--- config.mk ---
export PLATFORM = asap7
export DESIGN_NAME = tx_frame_ctrl
export DESIGN_NICKNAME = d
export VERILOG_FILES = /design/src/rtl/tx_frame_ctrl.sv
export SDC_FILE = /design/constraint.sdc
export NUM_CORES = 1
export LEC_CHECK = 0
export ABC_AREA = 0
export BUFFER_PORTS_ARGS = -buffer_cell BUFx2_ASAP7_75t_R
export CORE_ASPECT_RATIO = 1.1
export CORE_UTILIZATION = 57
export CORNER = TC
export DETAILED_ROUTE_END_ITERATION = 7
export PLACE_DENSITY = 0.93
export SETUP_SLACK_MARGIN = 2.0
export SYNTH_ARGS = -nofsm -noshare
export SYNTH_HDL_FRONTEND = slang
export SYNTH_SLANG_ARGS = --single-unit
--- constraint.sdc ---
# times in ps, capacitances in fF
create_clock -name clk -period 340 [get_ports clk]
set_input_delay 68 -clock clk [delete_from_list [all_inputs] [get_ports clk]]
set_output_delay 68 -clock clk [all_outputs]
set_load 1 [all_outputs]
--- src/rtl/tx_frame_ctrl.sv ---
// Frame controller: takes a 5-bit message and sequences a 9-bit serializer (load, 8 shifts, done, gap).
// Latency: handshake on N -> ld on N+1, first bit on N+2, frame_done on N+1+9*BIT_DIV.
// Backpressure: msg_ready only in IDLE; with TX_QUEUE_EN a one-entry holding register also accepts while busy.
// Optional feature macro: TX_QUEUE_EN (one-entry holding register between frames).
module tx_frame_ctrl #(
    parameter int BIT_DIV  = 4,
    parameter int GAP_BITS = 2
) (
    input  logic       clk,
    input  logic       rst_n,
    input  logic       msg_valid,
    input  logic [4:0] msg_data,
    output logic       msg_ready,
    output logic       ld,
    output logic       shift,
    output logic [4:0] msg_out,
    output logic       mod_en,
    output logic [3:0] bit_idx,
    output logic       busy,
    output logic       frame_done
);

    typedef enum logic [1:0] {IDLE, LOAD, SEND, GAP} state_t;

    // Divider terminal values; DIV_PREV is only reached when BIT_DIV >= 2.
    localparam logic [7:0] DIV_LAST = 8'(BIT_DIV - 1);
    localparam logic [7:0] DIV_PREV = 8'(BIT_DIV - 2);
    localparam logic [3:0] GAP_LAST = 4'(GAP_BITS - 1);
    localparam bit         NO_GAP   = (GAP_BITS == 0);
    localparam bit         FAST     = (BIT_DIV == 1);

    state_t     state;
    logic [7:0] div_cnt;
    logic [3:0] gap_cnt;

    logic       bit_end;
    logic       send_end;
    logic       gap_end;
    logic       frame_end;
    logic       hs;
    logic       start_nxt;
    logic [4:0] start_dat;

    assign bit_end   = (div_cnt == DIV_LAST);
    assign send_end  = (state == SEND) && bit_end && (bit_idx == 4'd8);
    assign gap_end   = !NO_GAP && (state == GAP) && bit_end && (gap_cnt == GAP_LAST);
    assign frame_end = NO_GAP ? send_end : gap_end;
    assign hs        = msg_valid && msg_ready;

`ifdef TX_QUEUE_EN
    logic       hold_vld;
    logic [4:0] hold_dat;
    logic       hold_wr;

    // Ready while the holding slot is free, or in the cycle it is being drained.
    assign msg_ready = rst_n && (!hold_vld || frame_end);
    // Next frame starts from IDLE on a handshake, or back-to-back at frame end.
    assign start_nxt = ((state == IDLE) && hs) || (frame_end && (hold_vld || hs));
    assign start_dat = (frame_end && hold_vld) ? hold_dat : msg_data;
    // A message that cannot go straight into LOAD is parked in the holding slot.
    assign hold_wr   = hs && (state != IDLE) && !(frame_end && !hold_vld);

    // Holding slot: filled on a parked handshake, drained when the next frame loads.
    always_ff @(posedge clk or negedge rst_n) begin
        if (!rst_n) begin
            hold_vld <= 1'b0;
            hold_dat <= '0;
        end else if (hold_wr) begin
            hold_vld <= 1'b1;
            hold_dat <= msg_data;
        end else if (frame_end && hold_vld) begin
            hold_vld <= 1'b0;
        end
    end
`else
    // Only an idle controller accepts; gating with rst_n keeps ready low during reset.
    assign msg_ready = rst_n && (state == IDLE);
    assign start_nxt = (state == IDLE) && hs;
    assign start_dat = msg_data;
`endif

    // Frame sequencer; every output is a flop loaded with its value for the next cycle.
    always_ff @(posedge clk or negedge rst_n) begin
        if (!rst_n) begin
            state      <= IDLE;
            div_cnt    <= '0;
            gap_cnt    <= '0;
            ld         <= 1'b0;
            shift      <= 1'b0;
            msg_out    <= '0;
            mod_en     <= 1'b0;
            bit_idx    <= '0;
            busy       <= 1'b0;
            frame_done <= 1'b0;
        end else begin
            ld         <= 1'b0;
            shift      <= 1'b0;
            frame_done <= 1'b0;
            msg_out    <= '0;
            case (state)
                IDLE: begin
                    if (start_nxt) begin
                        state   <= LOAD;
                        ld      <= 1'b1;
                        msg_out <= start_dat;
                        busy    <= 1'b1;
                    end
                end
                LOAD: begin
                    state   <= SEND;
                    mod_en  <= 1'b1;
                    bit_idx <= '0;
                    div_cnt <= '0;
                    // With one cycle per bit the first SEND cycle already ends bit 0.
                    shift   <= FAST;
                end
                SEND: begin
                    if (bit_end) begin
                        div_cnt <= '0;
                        if (bit_idx == 4'd8) begin
                            mod_en  <= 1'b0;
                            bit_idx <= '0;
                            if (!NO_GAP) begin
                                state   <= GAP;
                                gap_cnt <= '0;
                            end else if (start_nxt) begin
                                state   <= LOAD;
                                ld      <= 1'b1;
                                msg_out <= start_dat;
                            end else begin
                                state <= IDLE;
                                busy  <= 1'b0;
                            end
                        end else begin
                            bit_idx <= bit_idx + 4'd1;
                            if (FAST) begin
                                shift      <= (bit_idx != 4'd7);
                                frame_done <= (bit_idx == 4'd7);
                            end
                        end
                    end else begin
                        div_cnt <= div_cnt + 8'd1;
                        // Next cycle closes the current bit period.
                        if (div_cnt == DIV_PREV) begin
                            shift      <= (bit_idx != 4'd8);
                            frame_done <= (bit_idx == 4'd8);
                        end
                    end
                end
                GAP: begin
                    if (bit_end) begin
                        div_cnt <= '0;
                        if (gap_cnt == GAP_LAST) begin
                            if (start_nxt) begin
                                state   <= LOAD;
                                ld      <= 1'b1;
                                msg_out <= start_dat;
                            end else begin
                                state <= IDLE;
                                busy  <= 1'b0;
                            end
                        end else begin
                            gap_cnt <= gap_cnt + 4'd1;
                        end
                    end else begin
                        div_cnt <= div_cnt + 8'd1;
                    end
                end
                default: begin
                    state <= IDLE;
                    busy  <= 1'b0;
                end
            endcase
        end
    end

endmodule

==> results.py, run 1 <==
metrics = {
    "sta": {
        "setup_tns_ps": 0,
        "fin_skew_ps": 4.97,
        "period_minus_slack_ps": 296,
        "finalHoldViolCount": 0,
        "slew_headroom_pct": 74.2,
        "fmax_mhz": 3380,
        "slew_violations": 0,
        "setup_violations": 0,
        "grt_setup_unrepaired": "false",
        "max_slew.worst_pin.slew_ps": 82.5,
        "min_period_over_period_pct": 87.1,
    },
    "yosys": {
        "ys_warn_count": 1,
        "synth_cell_types": 25,
        "synth_seq_cells": 28,
        "synth_comb_area_leader": "simple AND/OR/NAND/NOR gates",
        "synth_xor_area_share_pct": 0,
        "postSynthAreaPerCell_um2": 0.137,
        "synth_cells": 156,
        "yosys.area_share.simple_pct": 25.5,
        "ys_seq_area_share_pct": 49.7,
        "netlist_area_um2": 21.4,
        "synth-adder-area-share_pct": 0,
        "synth_compound_area_share_pct": 16.0,
    },
    "placement": {
        "dpl-instance-area_um2": 25.4,
        "dpl.hpwl_um": 272,
        "gp_congestion": 0.491,
        "io_buffers": 22,
    },
    "detailed_routing": {
        "firstDrtPassIters": 2,
        "drt-vias-per-instance": 6.17,
        "wl_um": 347,
        "drt_iter0_markers": 43,
        "num_vias": 1568,
        "wl_per_cell_um": 1.37,
        "antenna_left": 0,
        "drc": 0,
    },
    "global_routing": {
        "grt_max_degree": 29,
        "grt_usage_pct": 6.85,
        "grt_first_pass_wirelength_um": 585,
        "grt-ovfl-total": 0,
        "grt_pass1_vias": 1409,
    },
    "critical_path": {
        "start_kind": "flip-flop",
        "cp_top_family": "flip-flops",
        "critPathArrivalTime_ps": 228,
        "path_cells": "AND3x1 -> BUFx2",
        "critPathKind": "reg -> out",
        "required_ps": 272,
        "cp_slowest_cell": "DFFASRHQNx1",
        "slowest_delay_ps": 95,
        "cp_max_fo": 9,
        "critPathBufInv": 1,
        "end_kind": "output port",
    },
    "clocking": {
        "hold_buffers": 0,
        "clk_pin_slew_ps": 45,
        "cts_resized": 0,
        "cts_made_buffers": 3,
        "clockBufferDepth": 2,
        "clk_latency_ps": 52,
        "clkSinkCount": 28,
        "cts_tree": "done",
        "cts_setup_buffers": 0,
        "cts_root_buf": "BUFx2",
        "htree_levels": 1,
    },
    "floorplan": {
        "die_h_um": 8.42,
        "rows": 23,
        "dieArea_um2": 66.0,
        "io_pins": 23,
        "initial_core_util_pct": 59.5,
        "fp.dieW_um": 7.84,
        "core_um2": 35.9,
    },
    "layout": {
        "final_util_pct": 71.8,
        "fin_nets": 217,
        "final_cell_mix": "33 x INVx1, 28 x DFFASRHQNx1, 28 x TIEHIx1",
        "stdcell_area_um2": 25.7,
        "area_growth_pct": 20.5,
        "layout-drive-gt1-share_pct": 22.6,
        "nFillCells": 198,
        "diodes": 0,
        "layout_commonest_cell": "INVx1",
    },
    "status": {
        "status": "finished, final reports clean",
    },
    "pwr": {
        "p_leak_nw": 17.7,
        "peakVddDrop_mv": 5.69,
        "p_per_area_nw_per_um2": 6080,
    },
    "hold_path": {
        "hp-class": "in -> reg",
    },
    "flow_run": {
        "drv_cap": 0,
    },
}
==> per-layer routing <==
| layer | wire [um] | GRT usage, % |
|---|---|---|
| M3 | 173 | 14.6 |
| M6 | 0 | 0 |
| M2 | 121 | 14.5 |
| M4 | 41 | 2.20 |
| M5 | 10 | 2.13 |
| M7 | 0 | 0 |
==> where the power goes <==
| group | internal [mW] | switching (mW) |
|---|---|---|
| Sequential | 0.0639 | 0.00424 |
| Combinational | 0.0162 | 0.0252 |
| Clock | 0.0190 | 0.0280 |
==> flip-flops by register name, indices dropped and copies added (netlist names), 2 cells and up <==
name and cells:
bit_idx 4, msg_out 5, gap_cnt 4, div_cnt 8, state 2
==> cell families after synthesis <==
family	count (synthesis)
AO/OA/AOI/OAI	32
buffers and inverters	37
flip-flops	28
other	1
AND/OR/NAND/NOR	58
==> cell usage after synthesis <==
library cell | instances | share of area [%]
INVx1 | 33 | 6.8
BUFx2 | 1 | 0.34
AND2x2 | 7 | 2.9
OR4x1 | 3 | 1.4
OR3x1 | 7 | 2.9
OAI21x1 | 7 | 3.8
AO32x1 | 3 | 1.6
BUFx6f | 1 | 0.68
OA31x2 | 1 | 1.0
AO221x1 | 1 | 0.68
TIEHIx1 | 1 | 0.20
NOR2x1 | 8 | 3.3
AND4x1 | 5 | 2.4
DFFASRHQNx1 | 28 | 50
NAND2x1 | 5 | 2.0
OA211x2 | 2 | 1.1
OR5x1 | 4 | 2.2
OR2x2 | 2 | 0.82
AND3x1 | 14 | 5.7
OA21x2 | 5 | 2.4
BUFx3 | 2 | 0.82
NAND3x1 | 1 | 0.75
AO21x2 | 1 | 0.48
AO21x1 | 12 | 4.9
AND5x1 | 2 | 1.1
==> per-stage QoR <==
step           instances  power [mW]  setup WS, ps  hold slack, ps
6_report             254       0.157          43.8            22.3
5_1_grt              254       0.162          38.0            20.0
4_1_cts              254       0.156          45.4            22.5
3_5_place_dp         250       0.111          60.1            65.0
3_3_place_gp         250       0.111          64.6            64.6
2_1_floorplan        183       0.103          76.5            46.8
==> cell type report <==
type / instances / area [um2] / share of cell area [%]
Tie cell: 28 / 1.22 / 4.76
Tap cell: 46 / 1.34 / 5.21
Multi-Input combinational cell: 90 / 8.86 / 34.4
Clock buffer: 4 / 0.394 / 1.53
Timing Repair Buffer: 25 / 1.87 / 7.25
Inverter: 33 / 1.44 / 5.61
Sequential cell: 28 / 10.6 / 41.2
==> final timing paths <==
kind	from	to	slack [ps]	cells after the start
worst max-delay path	state[1]$_DFFE_PN0P_	msg_ready	44	2
worst min-delay path	msg_data[4]	msg_out[4]$_DFF_PN0_	22	2
worst max register to register	state[1]$_DFFE_PN0P_	gap_cnt[0]$_DFFE_PN0P_	56	5
worst min register to register	div_cnt[2]$_DFFE_PN0P_	div_cnt[2]$_DFFE_PN0P_	62	1
max in group asynchronous	rst_n	div_cnt[0]$_DFFE_PN0P_	277	2
min in group asynchronous	rst_n	div_cnt[5]$_DFFE_PN0P_	34	2
(Power assumes the default switching activity.)
==> run 2, diff against run 1 <==
CAP_MARGIN = 10   (was default)
RECOVER_POWER = 25   (was default)
==> results.py, run 2 (synthesis results as in run 1) <==
metrics = {
    "status": {
        "status": "finished, final reports clean",
    },
    "detailed_routing": {
        "wl_m2_um": 122,
        "wl_um": 347,
        "antenna_left": 0,
        "drt-vias-per-instance": 6.18,
        "firstDrtPassIters": 2,
        "drt_iter0_markers": 43,
        "wl_m4_um": 40,
        "wl_per_cell_um": 1.37,
        "wl_m3_um": 174,
        "drc": 0,
        "num_vias": 1570,
    },
    "sta": {
        "setup_tns_ps": 0,
        "grt_setup_unrepaired": "false",
        "fin_skew_ps": 4.97,
        "setup_slack_ps": 43.8,
        "slew_violations": 0,
        "min_period_over_period_pct": 87.1,
        "slew_headroom_pct": 62.8,
        "finalHoldViolCount": 0,
        "max_slew.worst_pin.slew_ps": 119,
        "holdWs_ps": 22.3,
        "setup_violations": 0,
        "period_minus_slack_ps": 296,
        "fmax_mhz": 3380,
    },
    "critical_path": {
        "critPathArrivalTime_ps": 228,
        "start_kind": "flip-flop",
        "critPathKind": "reg -> out",
        "cp_max_fo": 9,
        "required_ps": 272,
        "cp_top_family": "flip-flops",
        "slowest_delay_ps": 95,
        "end_kind": "output port",
        "path_cells": "AND3x1 -> BUFx2",
        "critPathBufInv": 1,
        "cp_slowest_cell": "DFFASRHQNx1",
    },
    "clocking": {
        "cts_root_buf": "BUFx2",
        "clk_pin_slew_ps": 45,
        "clockBufferDepth": 2,
        "cts_made_buffers": 3,
        "cts_tree": "done",
        "cts_resized": 0,
        "cts_setup_buffers": 0,
        "hold_buffers": 0,
        "htree_levels": 1,
        "clkSinkCount": 28,
        "clk_latency_ps": 52,
    },
    "pwr": {
        "peakVddDrop_mv": 5.69,
        "p_leak_nw": 17.6,
        "p_per_area_nw_per_um2": 6080,
    },
    "floorplan": {
        "io_pins": 23,
        "core_um2": 35.9,
        "dieArea_um2": 66.0,
        "die_h_um": 8.42,
        "fp.dieW_um": 7.84,
        "initial_core_util_pct": 59.5,
        "rows": 23,
    },
    "global_routing": {
        "grt_pass1_vias": 1409,
        "grt_first_pass_wirelength_um": 585,
        "grt-ovfl-total": 0,
        "grt_max_degree": 29,
        "grt_usage_pct": 6.85,
    },
    "layout": {
        "final_util_pct": 71.7,
        "final_cell_mix": "33 x INVx1, 28 x DFFASRHQNx1, 28 x TIEHIx1",
        "layout-drive-gt1-share_pct": 22.6,
        "diodes": 0,
        "layout_commonest_cell": "INVx1",
        "regMostFlops": "div_cnt",
        "top_regs": "div_cnt: 8 flops, msg_out: 5 flops",
        "fin_nets": 217,
        "largest_register_ffs": 8,
        "nFillCells": 197,
        "area_growth_pct": 20.5,
    },
    "placement": {
        "preCtsSetupSlack_ps": 60.1,
        "gp_congestion": 0.491,
        "dpl.hpwl_um": 272,
        "io_buffers": 22,
    },
    "flow_run": {
        "drv_cap": 0,
    },
    "hold_path": {
        "hp-class": "in -> reg",
    },
}
[run 2: metal layers]
layer  part of all wire [%]  track usage (%)  vias to the layer above
M6                        0                0                        0
M4                       12             2.20                       11
M5                      2.9             2.13                        0
M7                        0                0                        -
M1                        -                -                      604
M3                       50             14.6                      107
M2                       35             14.5                      848
[run 2: worst paths after layout]
check	startpoint	end	slack, ps	cells past startpoint
max	state[1]$_DFFE_PN0P_	msg_ready	44	2
min	msg_data[4]	msg_out[4]$_DFF_PN0_	22	2
max reg2reg	state[1]$_DFFE_PN0P_	gap_cnt[0]$_DFFE_PN0P_	56	5
min reg2reg	div_cnt[2]$_DFFE_PN0P_	div_cnt[2]$_DFFE_PN0P_	62	1
max in group asynchronous	rst_n	div_cnt[0]$_DFFE_PN0P_	262	2
min in group asynchronous	rst_n	div_cnt[4]$_DFFE_PN0P_	46	2
[run 2: stage by stage]
stage                     area (um2)  std cells  total power, mW
after floorplan                 22.5        183            0.103
after global placement          25.4        250            0.111
after detailed placement        25.4        250            0.111
after CTS                       25.7        254            0.156
after global routing            25.7        254            0.162
final                           25.7        254            0.156
[run 2: layout make-up]
class                           instances  area [um2]  share of cell area [%]
Sequential cell                        28        10.6                    41.2
Multi-Input combinational cell         90        8.86                    34.4
Timing Repair Buffer                   25        1.85                    7.20
Inverter                               33        1.44                    5.61
Tap cell                               46        1.34                    5.21
Tie cell                               28        1.22                    4.76
Clock buffer                            4       0.394                    1.53
[run 2: report_power, final]
part           switching [mW]  leakage, nW  internal (mW)  total (mW)
combinational          0.0252         13.0         0.0161      0.0413
clock                  0.0280        0.443         0.0190      0.0470
sequential            0.00424         4.20         0.0639      0.0682
==> run 3, diff against run 2 <==
ABC_AREA = 1   (was 0)
CORE_UTILIZATION = 58   (was 57)
==> results.py, run 3 <==
metrics = {
    "layout": {
        "multiInputGateArea_um2": 12.5,
        "layout_commonest_cell": "INVx1",
        "stdcell_area_um2": 29.8,
        "nFillCells": 232,
        "fin_nets": 249,
        "area_growth_pct": 17.3,
        "final_cell_mix": "29 x INVx1, 28 x DFFASRHQNx1, 28 x TIEHIx1",
        "largest_register_ffs": 8,
        "top_regs": "div_cnt: 8 flops, msg_out: 5 flops",
        "stdcell_count": 290,
        "regArea_um2": 10.6,
        "diodes": 0,
        "regMostFlops": "div_cnt",
        "layout-drive-gt1-share_pct": 25.8,
    },
    "sta": {
        "setup_violations": 0,
        "max_slew.worst_pin.slew_ps": 125,
        "finalHoldViolCount": 0,
        "grt_setup_unrepaired": "false",
        "fin_skew_ps": 6.34,
        "period_minus_slack_ps": 312,
        "slew_violations": 0,
        "slew_headroom_pct": 61.1,
        "min_period_over_period_pct": 91.7,
        "setup_tns_ps": 0,
        "fmax_mhz": 3210,
    },
    "yosys": {
        "async_flop_share_pct": 100,
        "ys.flop_type": "DFFASRHQNx1",
        "netlist_area_um2": 25.4,
        "postSynthAreaPerCell_um2": 0.136,
        "ys_top_cells_by_count": "29 x INVx1, 28 x DFFASRHQNx1, 21 x NOR2x1",
        "yosysMostFrequentCell": "INVx1",
        "ys_warn_count": 1,
        "synth_largest_area_cell": "DFFASRHQNx1",
        "netlist.area_leader.share_pct": 41.8,
        "synth_cell_types": 28,
        "synth_area_leaders": "DFFASRHQNx1 42%, NOR2x1 7.2%, NAND2x1 6.9%",
        "synth_seq_cells": 28,
        "synth_cells": 187,
        "ys_seq_area_share_pct": 41.8,
    },
    "global_routing": {
        "grt_first_pass_wirelength_um": 645,
        "grt_max_degree": 30,
        "grt-ovfl-total": 0,
        "grt_pass1_vias": 1547,
        "grt_usage_pct": 6.74,
    },
    "floorplan": {
        "rows": 25,
        "die_h_um": 8.94,
        "core_um2": 42.3,
        "fp.dieW_um": 8.31,
        "dieArea_um2": 74.2,
        "io_pins": 23,
        "initial_core_util_pct": 60.0,
    },
    "critical_path": {
        "path_cells": "AND3x1 -> BUFx2",
        "end_kind": "output port",
        "r2r_cells": 7,
        "critPathArrivalTime_ps": 244,
        "critPathBufInv": 1,
        "critPathKind": "reg -> out",
        "required_ps": 272,
        "cp_slowest_cell": "DFFASRHQNx1",
        "start_kind": "flip-flop",
        "worstSetupPathDepth": 2,
        "cp_top_family": "flip-flops",
        "slowest_delay_ps": 104,
        "cp_max_fo": 8,
    },
    "placement": {
        "dpl-instance-area_um2": 29.3,
        "dp.cells": 285,
        "gp_congestion": 0.491,
        "io_buffers": 22,
        "dpl.hpwl_um": 299,
    },
    "clocking": {
        "hold_buffers": 0,
        "clkSinkCount": 28,
        "cts_tree": "done",
        "htree_levels": 1,
        "cts_setup_buffers": 1,
        "clk_pin_slew_ps": 48,
        "cts_resized": 0,
        "cts_root_buf": "BUFx2",
        "cts_made_buffers": 3,
        "clockBufferDepth": 2,
        "clk_latency_ps": 53,
    },
    "detailed_routing": {
        "drt-vias-per-instance": 5.74,
        "wl_m4_um": 34,
        "drc": 0,
        "antenna_left": 0,
        "wl_m2_um": 133,
        "drt_iter0_markers": 30,
        "wl_m3_um": 191,
        "firstDrtPassIters": 2,
        "wl_per_cell_um": 1.29,
        "wl_um": 374,
        "num_vias": 1665,
    },
    "pwr": {
        "peakVddDrop_mv": 3.84,
        "p_leak_nw": 20.0,
        "p_per_area_nw_per_um2": 15000,
    },
    "hold_path": {
        "hp-class": "in -> reg",
        "hold_depth": 2,
    },
    "status": {
        "status": "finished, final reports clean",
    },
    "flow_run": {
        "drv_cap": 0,
    },
}
## run 3: cell count changes after synthesis, moves of 3 or more
cell	change
AND4x1	-4
INVx1	-4
OA21x2	+4
OR5x1	-4
OR3x1	-5
INVx2	+4
NAND2x1	+15
AOI21x1	+7
OAI21x1	+3
NAND3x1	+7
AND3x1	-5
NAND2x2	+6
NOR2x1	+13
## run 3: stage by stage
step	total power [mW]	hold WS, ps	worst slack, ps	utilization, %
after floorplan	0.374	46.8	92.4	-
after global placement	0.395	56.9	65.1	69.3
after detailed placement	0.398	57.3	61.1	69.3
after CTS	0.447	20.7	26.3	70.4
after global routing	0.464	18.3	18.6	70.4
final	0.446	21.1	28.4	70.4
## run 3: worst paths after layout
check / to / from / slack (ps)
setup / recovery: msg_ready / state[0]$_DFFE_PN0P_ / 28
hold / removal: msg_out[4]$_DFF_PN0_ / msg_data[4] / 21
setup reg to reg: state[0]$_DFFE_PN0P_ / state[0]$_DFFE_PN0P_ / 67
hold reg to reg: mod_en$_DFFE_PN0P_ / mod_en$_DFFE_PN0P_ / 55
max in group asynchronous: div_cnt[0]$_DFFE_PN0P_ / rst_n / 262
min in group asynchronous: ld$_DFF_PN0_ / rst_n / 46
## run 3: final cells by class
class / instances / share of cell area [%]
multi-input combinational: 120 / 42.1
tie: 28 / 4.12
timing repair buffer: 25 / 6.22
inverter: 35 / 5.63
sequential: 28 / 35.7
tap: 50 / 4.90
clock buffer: 4 / 1.32
## run 3: cell families (layout without fill, tap and decap cells)
kind of cell | after synthesis | after routing | synth area share [%]
AOI/OAI and AO/OA | 39 | 39 | 16.6
xor gates and xnor gates | 1 | 1 | 0.632
buffers and inverters | 38 | 64 | 8.56
DFF | 28 | 28 | 41.8
other | 1 | 28 | 0.172
and+or+nand+nor | 80 | 80 | 32.2
## run 3: worst register-to-register path, stage by stage (launching register included)
cell and delay, ps:
DFFASRHQNx1 104, NOR2x2 41, INVx3 25, AOI21x1 19
INVx2 18, NAND2x1 15, OA21x2 27, NOR2x1 11
## run 3: metal layers
layer	vias up	global-route usage [%]	part of all wire, %
M1	668	-	-
M2	889	14.3	36
M3	87	14.4	51
M4	21	1.92	9.1
M5	0	2.14	3.7
M6	0	0	0
M7	-	0	0
## run 3: report_power, final
part | leakage [nW] | internal, mW | switching (mW)
Combinational | 15.3 | 0.0958 | 0.165
Sequential | 4.27 | 0.106 | 0.0311
Clock | 0.443 | 0.0191 | 0.0289
